==> config.mk <==
export PLATFORM = ihp-sg13g2
export DESIGN_NAME = mem_stage
export DESIGN_NICKNAME = d
export VERILOG_FILES = /design/src/rtl/mem_stage_pkg.sv /design/src/rtl/mem_align.sv /design/src/rtl/mem_stage.sv
export SDC_FILE = /design/constraint.sdc
export NUM_CORES = 1
export LEC_CHECK = 0
export BUFFER_PORTS_ARGS = -buffer_cell sg13g2_buf_4
export CAP_MARGIN = 10
export CORE_UTILIZATION = 45
export CTS_CLUSTER_SIZE = 5
export DETAILED_ROUTE_END_ITERATION = 8
export PLACE_DENSITY = 0.69
export SLEW_MARGIN = 10
export SYNTH_ARGS = -nofsm -noshare
export SYNTH_HDL_FRONTEND = slang
export SYNTH_HIERARCHICAL = 1
export SYNTH_SLANG_ARGS = --single-unit
==> constraint.sdc <==
create_clock -name clock -period 1.95 [get_ports clock]
set_input_delay 0 -clock clock [delete_from_list [all_inputs] [get_ports clock]]
set_output_delay 0 -clock clock [all_outputs]
set_load 0.02 [all_outputs]
==> src/rtl/mem_stage_pkg.sv <==
// Shared types for the memory pipeline stage: size codes, FSM states, X/M record.
// Optional misaligned-access trap is enabled by MEM_STAGE_MISALIGN_TRAP_EN in mem_stage.
package mem_stage_pkg;

    localparam int NUM_LANES = 4;
    localparam int LANE_W    = 8;
    localparam int DATA_W    = NUM_LANES * LANE_W;

    typedef enum logic [1:0] {
        SZ_WORD = 2'b00,
        SZ_HALF = 2'b01,
        SZ_BYTE = 2'b10
    } size_e;

    typedef enum logic [1:0] {
        IDLE   = 2'd0,
        ACCESS = 2'd1,
        WAIT   = 2'd2
    } state_e;

    // pend marks an op that still has to reach M/W
    typedef struct packed {
        logic              pend;
        logic              load;
        logic              store;
        size_e             size;
        logic              uns;
        logic              dest;
        logic [4:0]        rd;
        logic [DATA_W-1:0] result;
    } xm_t;

    function automatic logic misaligned(input size_e sz, input logic [1:0] off);
        return ((sz == SZ_WORD) && (off != 2'b00)) || ((sz == SZ_HALF) && off[0]);
    endfunction

endpackage

==> src/rtl/mem_align.sv <==
// Sub-word lane logic: byte enables, store replication, load extract and extend.
// Lane 0 is the most significant byte (big-endian); be[3] enables lane 0.
module mem_align
    import mem_stage_pkg::*;
(
    input  size_e                 size,
    input  logic [1:0]            offset,
    input  logic                  uns,
    input  logic [DATA_W-1:0]     store_data,
    input  logic [DATA_W-1:0]     rdata,
    output logic [DATA_W-1:0]     wdata,
    output logic [DATA_W-1:0]     load_data,
    output logic [NUM_LANES-1:0]  be
);

    logic [NUM_LANES-1:0][LANE_W-1:0] rd_lanes;
    logic [LANE_W-1:0]                byte_sel;
    logic [2*LANE_W-1:0]              half_sel;

    assign rd_lanes = rdata;
    assign byte_sel = rd_lanes[2'd3 - offset];
    assign half_sel = offset[1] ? rdata[15:0] : rdata[31:16];

    // packed index j holds big-endian lane K
    for (genvar j = 0; j < NUM_LANES; j++) begin : g_be
        localparam logic [1:0] K = 2'(NUM_LANES - 1 - j);
        assign be[j] = (size == SZ_BYTE) ? (offset == K) :
                       (size == SZ_HALF) ? (K[1] == offset[1]) : 1'b1;
    end

    always_comb begin
        wdata     = store_data;
        load_data = rdata;
        case (size)
            SZ_BYTE: begin
                wdata     = {NUM_LANES{store_data[7:0]}};
                load_data = {{24{~uns & byte_sel[7]}}, byte_sel};
            end
            SZ_HALF: begin
                wdata     = {2{store_data[15:0]}};
                load_data = {{16{~uns & half_sel[15]}}, half_sel};
            end
            default: begin
                wdata     = store_data;
                load_data = rdata;
            end
        endcase
    end

endmodule

==> src/rtl/mem_stage.sv <==
// Memory stage: X/M capture, one data access per load/store, M/W register and upstream stall.
// Define MEM_STAGE_MISALIGN_TRAP_EN to trap misaligned word/half accesses instead of masking.
module mem_stage
    import mem_stage_pkg::*;
#(
    parameter int                ADDR_W        = 32,
    parameter logic [ADDR_W-1:0] START_ADDRESS = 32'h80020000
) (
    input  logic              clock,
    input  logic              resetn,
    input  logic              ex_valid,
    input  logic [ADDR_W-1:0] ex_result,
    input  logic [ADDR_W-1:0] ex_store_data,
    input  logic              ex_load,
    input  logic              ex_store,
    input  logic [1:0]        ex_size,
    input  logic              ex_unsigned,
    input  logic              ex_dest,
    input  logic [4:0]        ex_rd,
    output logic              mem_req,
    output logic              mem_wren,
    output logic [ADDR_W-1:0] mem_addr,
    output logic [ADDR_W-1:0] mem_wdata,
    output logic [3:0]        mem_be,
    input  logic [ADDR_W-1:0] mem_rdata,
    input  logic              mem_busy,
    output logic              stall_out,
    output logic [4:0]        xm_rd,
    output logic              xm_dest,
    output logic [ADDR_W-1:0] xm_value,
    output logic              wb_valid,
    output logic              wb_dest,
    output logic [4:0]        wb_rd,
    output logic [ADDR_W-1:0] wb_data,
    output logic              mem_fault
);

    state_e            state;
    xm_t               xm;
    logic              wb_load;
    logic              fault_ex;
    logic              idle;
    logic              fwd;
    size_e             ex_sz;
    size_e             al_size;
    logic [1:0]        al_off;
    logic              al_uns;
    logic [ADDR_W-1:0] st_src;
    logic [ADDR_W-1:0] al_wdata;
    logic [ADDR_W-1:0] al_load;
    logic [3:0]        al_be;

    assign idle  = (state == IDLE);
    assign ex_sz = size_e'(ex_size);

    // For stores ex_rd carries the rt index; a load that just reached M/W overrides the stale rt value
    assign fwd    = ex_store && wb_valid && wb_load && (ex_rd == wb_rd);
    assign st_src = fwd ? wb_data : ex_store_data;

    // One aligner: request side uses the incoming op in IDLE, load side uses X/M during the access
    assign al_size = idle ? ex_sz            : xm.size;
    assign al_off  = idle ? ex_result[1:0]   : xm.result[1:0];
    assign al_uns  = idle ? ex_unsigned      : xm.uns;

    mem_align u_align (
        .size       (al_size),
        .offset     (al_off),
        .uns        (al_uns),
        .store_data (st_src),
        .rdata      (mem_rdata),
        .wdata      (al_wdata),
        .load_data  (al_load),
        .be         (al_be)
    );

    assign stall_out = !idle || (xm.pend && (xm.load || xm.store));
    assign xm_rd     = xm.rd;
    assign xm_dest   = xm.pend && xm.dest && !xm.load && !xm.store;
    assign xm_value  = xm.result;

`ifdef MEM_STAGE_MISALIGN_TRAP_EN
    logic fault_q;
    always_ff @(posedge clock or negedge resetn) begin
        if (!resetn) fault_q <= 1'b0;
        else         fault_q <= idle && stall_out;
    end
    assign mem_fault = fault_q;
    assign fault_ex  = misaligned(ex_sz, ex_result[1:0]);
`else
    assign mem_fault = 1'b0;
    assign fault_ex  = 1'b0;
`endif

    always_ff @(posedge clock or negedge resetn) begin
        if (!resetn) begin
            state     <= IDLE;
            xm        <= '0;
            mem_req   <= 1'b0;
            mem_wren  <= 1'b0;
            mem_addr  <= START_ADDRESS;
            mem_wdata <= '0;
            mem_be    <= '0;
            wb_valid  <= 1'b0;
            wb_dest   <= 1'b0;
            wb_rd     <= '0;
            wb_data   <= '0;
            wb_load   <= 1'b0;
        end else begin
            mem_req <= 1'b0;
            case (state)
                IDLE: begin
                    if (stall_out) begin
                        // only a trapped misaligned op can sit here; retire it without a write
                        wb_valid <= 1'b1;
                        wb_dest  <= 1'b0;
                        wb_rd    <= xm.rd;
                        wb_data  <= xm.result;
                        wb_load  <= 1'b0;
                        xm.pend  <= 1'b0;
                    end else begin
                        wb_valid <= xm.pend;
                        wb_dest  <= xm.pend && xm.dest;
                        wb_rd    <= xm.rd;
                        wb_data  <= xm.result;
                        wb_load  <= 1'b0;
                        xm <= '{pend: ex_valid, load: ex_load, store: ex_store, size: ex_sz,
                                uns: ex_unsigned, dest: ex_dest, rd: ex_rd, result: ex_result};
                        if (ex_valid && (ex_load || ex_store) && !fault_ex) begin
                            state     <= ACCESS;
                            mem_req   <= 1'b1;
                            mem_wren  <= ex_store;
                            mem_addr  <= {ex_result[ADDR_W-1:2], 2'b00};
                            mem_wdata <= al_wdata;
                            mem_be    <= al_be;
                        end
                    end
                end
                ACCESS, WAIT: begin
                    if (!mem_busy) begin
                        state    <= IDLE;
                        wb_valid <= 1'b1;
                        wb_dest  <= xm.load && xm.dest;
                        wb_rd    <= xm.rd;
                        wb_data  <= xm.load ? al_load : xm.result;
                        wb_load  <= xm.load;
                        xm.pend  <= 1'b0;
                    end else begin
                        state    <= WAIT;
                        wb_valid <= 1'b0;
                        wb_dest  <= 1'b0;
                        wb_load  <= 1'b0;
                    end
                end
                default: state <= IDLE;
            endcase
        end
    end

endmodule

# Word level (Yosys, flattened, before mapping)
# Index checks and enable logic that the tools add are counted.
word_totals:
  reg_bits: 154
  inputBits: 111
  word_cells: 98
  output_inout_bits: 149
classes:
  order_cmp: 1
  reduce_logical: 23
  bitwise: 5
  mux: 38
  n_eq_ne: 11
  addsub: 1
ops:
  columns: ["op", "n"]
  rows:
  - ["32-bit case mux with 2 select lines", 3]
  - ["32-bit two-way mux", 3]
  - ["1-bit two-way mux", 17]
  - ["8-bit binary-select mux with 2-bit select", 1]
  - ["16-bit two-way mux", 1]
  - ["2-bit two-way mux", 5]
  - ["5-bit case mux with 2 select lines", 1]
  - ["1-bit logical AND", 9]
  - ["2-bit == test, second input constant", 4]
  - ["8-bit two-way mux", 1]
  - ["1-bit case mux with 2 select lines", 4]
  - ["2-bit by 1-bit == test with 1-bit output, second input constant", 3]
  - ["2-bit AND reduction", 3]
  - ["5-bit == test", 1]
  - ["5-bit two-way mux", 1]
  - ["2-bit zero test", 2]
  - ["2-bit != test, second input constant", 2]
  - ["2-bit case mux with 2 select lines", 1]
  - ["1-bit zero test", 3]
  - ["1-bit logical OR", 3]
  - ["2-bit by 3-bit less-than comparator with 1-bit output, second input constant", 1]
  - ["1-bit inverter", 3]
  - ["3-bit AND reduction", 1]
  - ["1-bit AND", 2]
  - ["other kinds (4)", 4]

# Longest topological paths before layout
logic_depth:
  ltp_word: 10
  mapped_depth: 12
  depth_no_buf: 8

# Hierarchy
# The synthesis kept the hierarchy.
by_module_without_submodules:
  columns: ["module", "cells_per_inst", "instances", "area_each_um2", "seq_area_each_um2"]
  rows:
  - ["mem_stage", 499, 1, 12726.2, 7544.3]
  - ["mem_align", 225, 1, 2274.5, 0.0]

# Worst setup path before layout
# OpenSTA, ideal clock, no wires.
synth_timing:
  kind: "reg2reg"
  from: "register state[0]"
  to: "register wb_data[24]"
  stages_incl_launch_ff: 13
  setup_time_ns: 0.122
  path_buffers: 4
  period_less_slack_ns: 1.537
  t_arrival_ns: 1.415
  required_ns: 1.828
  slack_ns: 0.413
  path_cell_list: "dfrbpq_1 > buf_8 > nor2_1 > buf_4 > mux2_1 > buf_8 > mux2_1 > a22oi_1 > nand2b_2 > buf_8 > nand3_1 > mux2_1 > mux2_1"
synth_via:
  elab_chain_cells: 10
  elab_cells_between_ends: 23
  classes_between: "1 x add/sub; 5 x eq/ne; 10 x mux; 3 x bitwise; 4 x reduce/logical"
synth_lines:
  columns: ["item", "line_no", "rtl"]
  rows:
  - ["from (decl)", "mem_stage.sv:38", "state_e state;"]
  - ["from (signal assigned)", "mem_stage.sv:96", "state <= IDLE;"]
  - ["from (signal assigned)", "mem_stage.sv:129", "state <= ACCESS;"]
  - ["from (signal assigned)", "mem_stage.sv:140", "state <= IDLE;"]
  - ["2-bit zero test *", "mem_stage.sv:53", "assign idle = (state == IDLE);"]
  - ["2-bit two-way mux *", "mem_stage.sv:62", "assign al_off = idle ? ex_result[1:0] : xm.result[1:0];"]
  - ["net al_off[1]", "mem_stage.sv:46", "logic [1:0] al_off;"]
  - ["2-bit subtractor", "mem_align.sv:21", "assign byte_sel = rd_lanes[2'd3 - offset];"]
  - ["8-bit binary-select mux with 2-bit select", "mem_align.sv:21", null]
  - ["8-bit two-way mux (implied by the code)", "mem_align.sv:21", null]
  - ["1-bit AND", "mem_align.sv:37", "load_data = {{24{~uns & byte_sel[7]}}, byte_sel};"]
  - ["32-bit case mux with 2 select lines *", "mem_align.sv:34", "case (size)"]
  - ["net al_load[24]", "mem_stage.sv:50", "logic [ADDR_W-1:0] al_load;"]
  - ["32-bit two-way mux *", "mem_stage.sv:144", "wb_data <= xm.load ? al_load : xm.result;"]
  - ["32-bit two-way mux *", "mem_stage.sv:139", "if (!mem_busy) begin"]
  - ["32-bit case mux with 2 select lines *", "mem_stage.sv:110", "case (state)"]
  - ["to (signal assigned)", "mem_stage.sv:117", "wb_data <= xm.result;"]
  - ["to (signal assigned)", "mem_stage.sv:124", "wb_data <= xm.result;"]
  - ["to (signal assigned)", "mem_stage.sv:144", null]
  - ["to (decl)", "mem_stage.sv:34", "output logic [ADDR_W-1:0] wb_data,"]
# Mark *: on every way through the listed nets, which the timed path passes. The rest lies on a longest branch. The select of a mux whose other input is x is not followed.
# A chain may end at the register's enable or synchronous reset.

# Final worst setup path
layout_timing:
  from: "register state[1]"
  to: "register wb_data[21]"
layout_via:
  elab_cells_between_ends: 23
  classes_between: "1 x add/sub; 5 x eq/ne; 10 x mux; 3 x bitwise; 4 x reduce/logical"
layout_rtl:
  columns: ["item", "line_no", "rtl"]
  rows:
  - ["2-bit zero test *", "mem_stage.sv:53", null]
  - ["2-bit two-way mux *", "mem_stage.sv:61", "assign al_size = idle ? ex_sz : xm.size;"]
  - ["net al_size[0]", "mem_stage.sv:45", "size_e al_size;"]
  - ["2-bit by 1-bit == test with 1-bit output or 2-bit == test (tied branches)", "mem_align.sv:34", null]
  - ["32-bit case mux with 2 select lines *", "mem_align.sv:34", null]
  - ["net al_load[21]", "mem_stage.sv:50", null]
  - ["32-bit two-way mux *", "mem_stage.sv:144", null]
  - ["32-bit two-way mux *", "mem_stage.sv:139", null]
  - ["32-bit case mux with 2 select lines *", "mem_stage.sv:110", null]
# Marked as above.

==> results.md <==
* Status: finished with violations
* Failing checks: max-fanout violations
* Reg power frac at 41.4%
* Int Power at 12.8 mW
* Drt pass-1 iters at 5
* Global Route Usage Sum at 10.4%
* Synth Area per Inst at 20.7 sq um
* Max-fanout violation count at 1
* Vias in the first global route at 6,855
* Tightest Pin Transition at 0.387 ns
* Die Span Y at 218 microns
* DR WL/cell at 34.4 microns
* CTS tree: done
* Sequential share of the synthesized area at 50.3%
* WL Metal3 at 16,900 microns
* Yosys cell types at 28
* Clock share of power at 19.7%
* FF+latch count, synth at 154
* Synth Cell Area at 15,000 sq um
* Switch share at 28.1%
* Final Critical Period at 1.74 ns
* Mapped Cells at 724
* Core ar. at 32,300 sq um
* Antenna-violating nets left at 0
* Largest net degree at the start of global routing at 17
* HP Class: input port to flip-flop
* I/O pin count at 260
* Initial DRC count at 532
* Antenna cells at 0
* GPL Wtd Cong at 0.572
* DR vias/cell at 6.02
* Register-to-register setup slack at 0.21 ns
* Area of the die at 47,300 sq um
* Drt drc at 0
* First-pass GRT wire length at 54,400 microns
* Max-cap violations at 0
* Slew Viols, Final at 0
* Yosys top cell area share at 50.3%
* Std-Cell Rows at 47
* Final #Nets at 1,188
* Initial antenna violation count at 0
* IO Port Bufs at 256
* Metal4 wire length at 1540 microns
* Leakage at 938 nW
* Total power per unit cell area at 857 nW/um^2
* Clock-pin slew on the worst setup and hold paths at 0.03 ns
* Peak Freq at 574 MHz
* Max VDD drop at 13.5 mV
* CTS root buf: buf_8
* DRT Wirelength at 37,200 microns
* Post-DP HPWL at 30,500 microns
* Share of cells above drive strength 1 at 29.4%
* Most frequent cell after synthesis: mux2_1
* Setup ws final at 0.209 ns
* Synth area leader: dfrbpq_1
* Worst Path Arrival at 1.99 ns
* Width of the die at 218 microns
* Critical path class: flip-flop to flip-flop
* Synthesis Warnings at 4
* Tap Cells at 0
* Final Cycle Share at 89.3%
* Worst EP required at 2.20 ns
* Crit start category: flip-flop
* Starting Density at 46.4%
* Top FF cell, synth: dfrbpq_1
* Setup TNS at 0 ns
* Metal2 WL at 18,800 microns
* Max clock buf depth at 3
* Final hold violation count at 0
* CTS H-Tree Depth at 5
* Clock Latency Late Sink at 0.37 ns
* Unrepaired setup endpoints after global routing: no
* CTS Buf Count at 49
* DR vias at 6,508
* Remaining Overflow, GRT at 0
* Dpl ws at 0.110 ns
* Switching Power at 4.98 mW
* Worst Skew at 0.00443 ns
* Slew HR at 84.6%
* Final setup fails at 0
* Synth top cells by count: 239 x mux2_1, 154 x dfrbpq_1, 54 x buf_1
* Synthesis-to-layout area growth at 38.1%
* Crit-path max FO at 8
* Crit end category: flip-flop
* Share of power burned in combinational logic at 38.9%
* Most area-consuming cells after synthesis: dfrbpq_1 50%, mux2_1 29%, o21ai_1 3.2%
* Clock Sinks at 154
## metrics by stage
stage	hold slack, ns	util, %	area (sq um)	total power, mW	instances
4_1_cts	0.00186	64.0	20700	17.8	1079
3_5_place_dp	0.162	56.7	18300	14.2	973
5_1_grt	0.00326	64.1	20700	18.6	1081
6_report	0.0198	64.1	20700	17.8	1081
3_3_place_gp	0.158	56.7	18300	14.2	973
2_1_floorplan	0.0813	-	15000	11.6	726
## logic make-up (layout without fill, tap and decap cells)
kind of cell,after synthesis,count (layout),share of synthesized area (%)
compound gates,85,85,5.41
mux,239,239,28.9
buf+inv,116,471,7.84
flops,154,154,50.3
other cells,1,3,0.0484
xor+xnor,6,6,0.581
simple gates,123,123,6.92
## cell type report
cell class                      instances  area (sq um)
Fill cell                            1501         11600
Sequential cell                       154          7540
Multi-Input combinational cell        453          6280
Timing Repair Buffer                  399          5240
Clock buffer                           49          1500
Inverter                               17          92.5
Clock inverter                          6          32.7
Tie cell                                3          21.8
## routing by layer
metal   global-route usage (%)  up-vias  share of wire (%)
Metal3                    16.7      180                 45
Metal2                    25.7     3002                 51
Metal5                       0        -              0.032
Metal4                   0.306        4                4.1
Metal1                       -     3322                  -
## worst max-delay path, cell delays in order, from the launching register on
cell      delay (ns)
dfrbpq_1        0.20
nor2_2          0.15
mux2_1          0.28
buf_1           0.19
and2_1          0.13
buf_1           0.14
o21ai_1         0.14
nand3_1         0.13
mux2_1          0.14
mux2_1          0.11
## power groups by stage
stage,logic [mW],registers (mW),clock network [mW]
detailed placement,6.83,7.40,0
global placement,6.78,7.40,0
global route,7.39,7.53,3.67
finish,6.90,7.35,3.51
floorplan,4.05,7.60,0
CTS,6.91,7.38,3.53
## final timing paths
check	start	endpoint	cells past startpoint
max reg2reg	state[1]	wb_data[21]	9
min	ex_store_data[22]	mem_wdata[22]	4
max in group asynchronous	resetn	xm[40]	5
min in group asynchronous	resetn	mem_addr[18]	2
min reg2reg	mem_addr[17]	mem_addr[17]	2
max	state[1]	wb_data[21]	9
## sequential cells by signal, summed over array words and instances, names as in the netlist, 2 cells and up
signal,count
mem_addr,30
mem_be,4
mem_wdata,32
state,2
wb_data,32
wb_rd,5
xm,7
xm_rd,5
xm_value,32
## cell usage in the layout (no fill, tap or decap), types with 4 or more instances in the layout
cell type	instances
o21ai_1	53
nand2b_1	19
a22oi_1	21
buf_16	16
buf_2	4
nor2_1	12
nand3_1	19
inv_1	23
xnor2_1	5
buf_8	33
buf_1	86
nand2_1	49
dlygate4sd3_1	51
buf_4	258
mux2_1	239
a21oi_1	10
dfrbpq_1	154
## what timing repair did
item	in CTS	in global routing
setup buffers	0	2
endpoints found under the setup margin	0	25
hold endpoints to repair	87	0
hold buffers	51	0
gates resized for setup	0	1
Note: power is estimated with default switching activity, not from simulation.
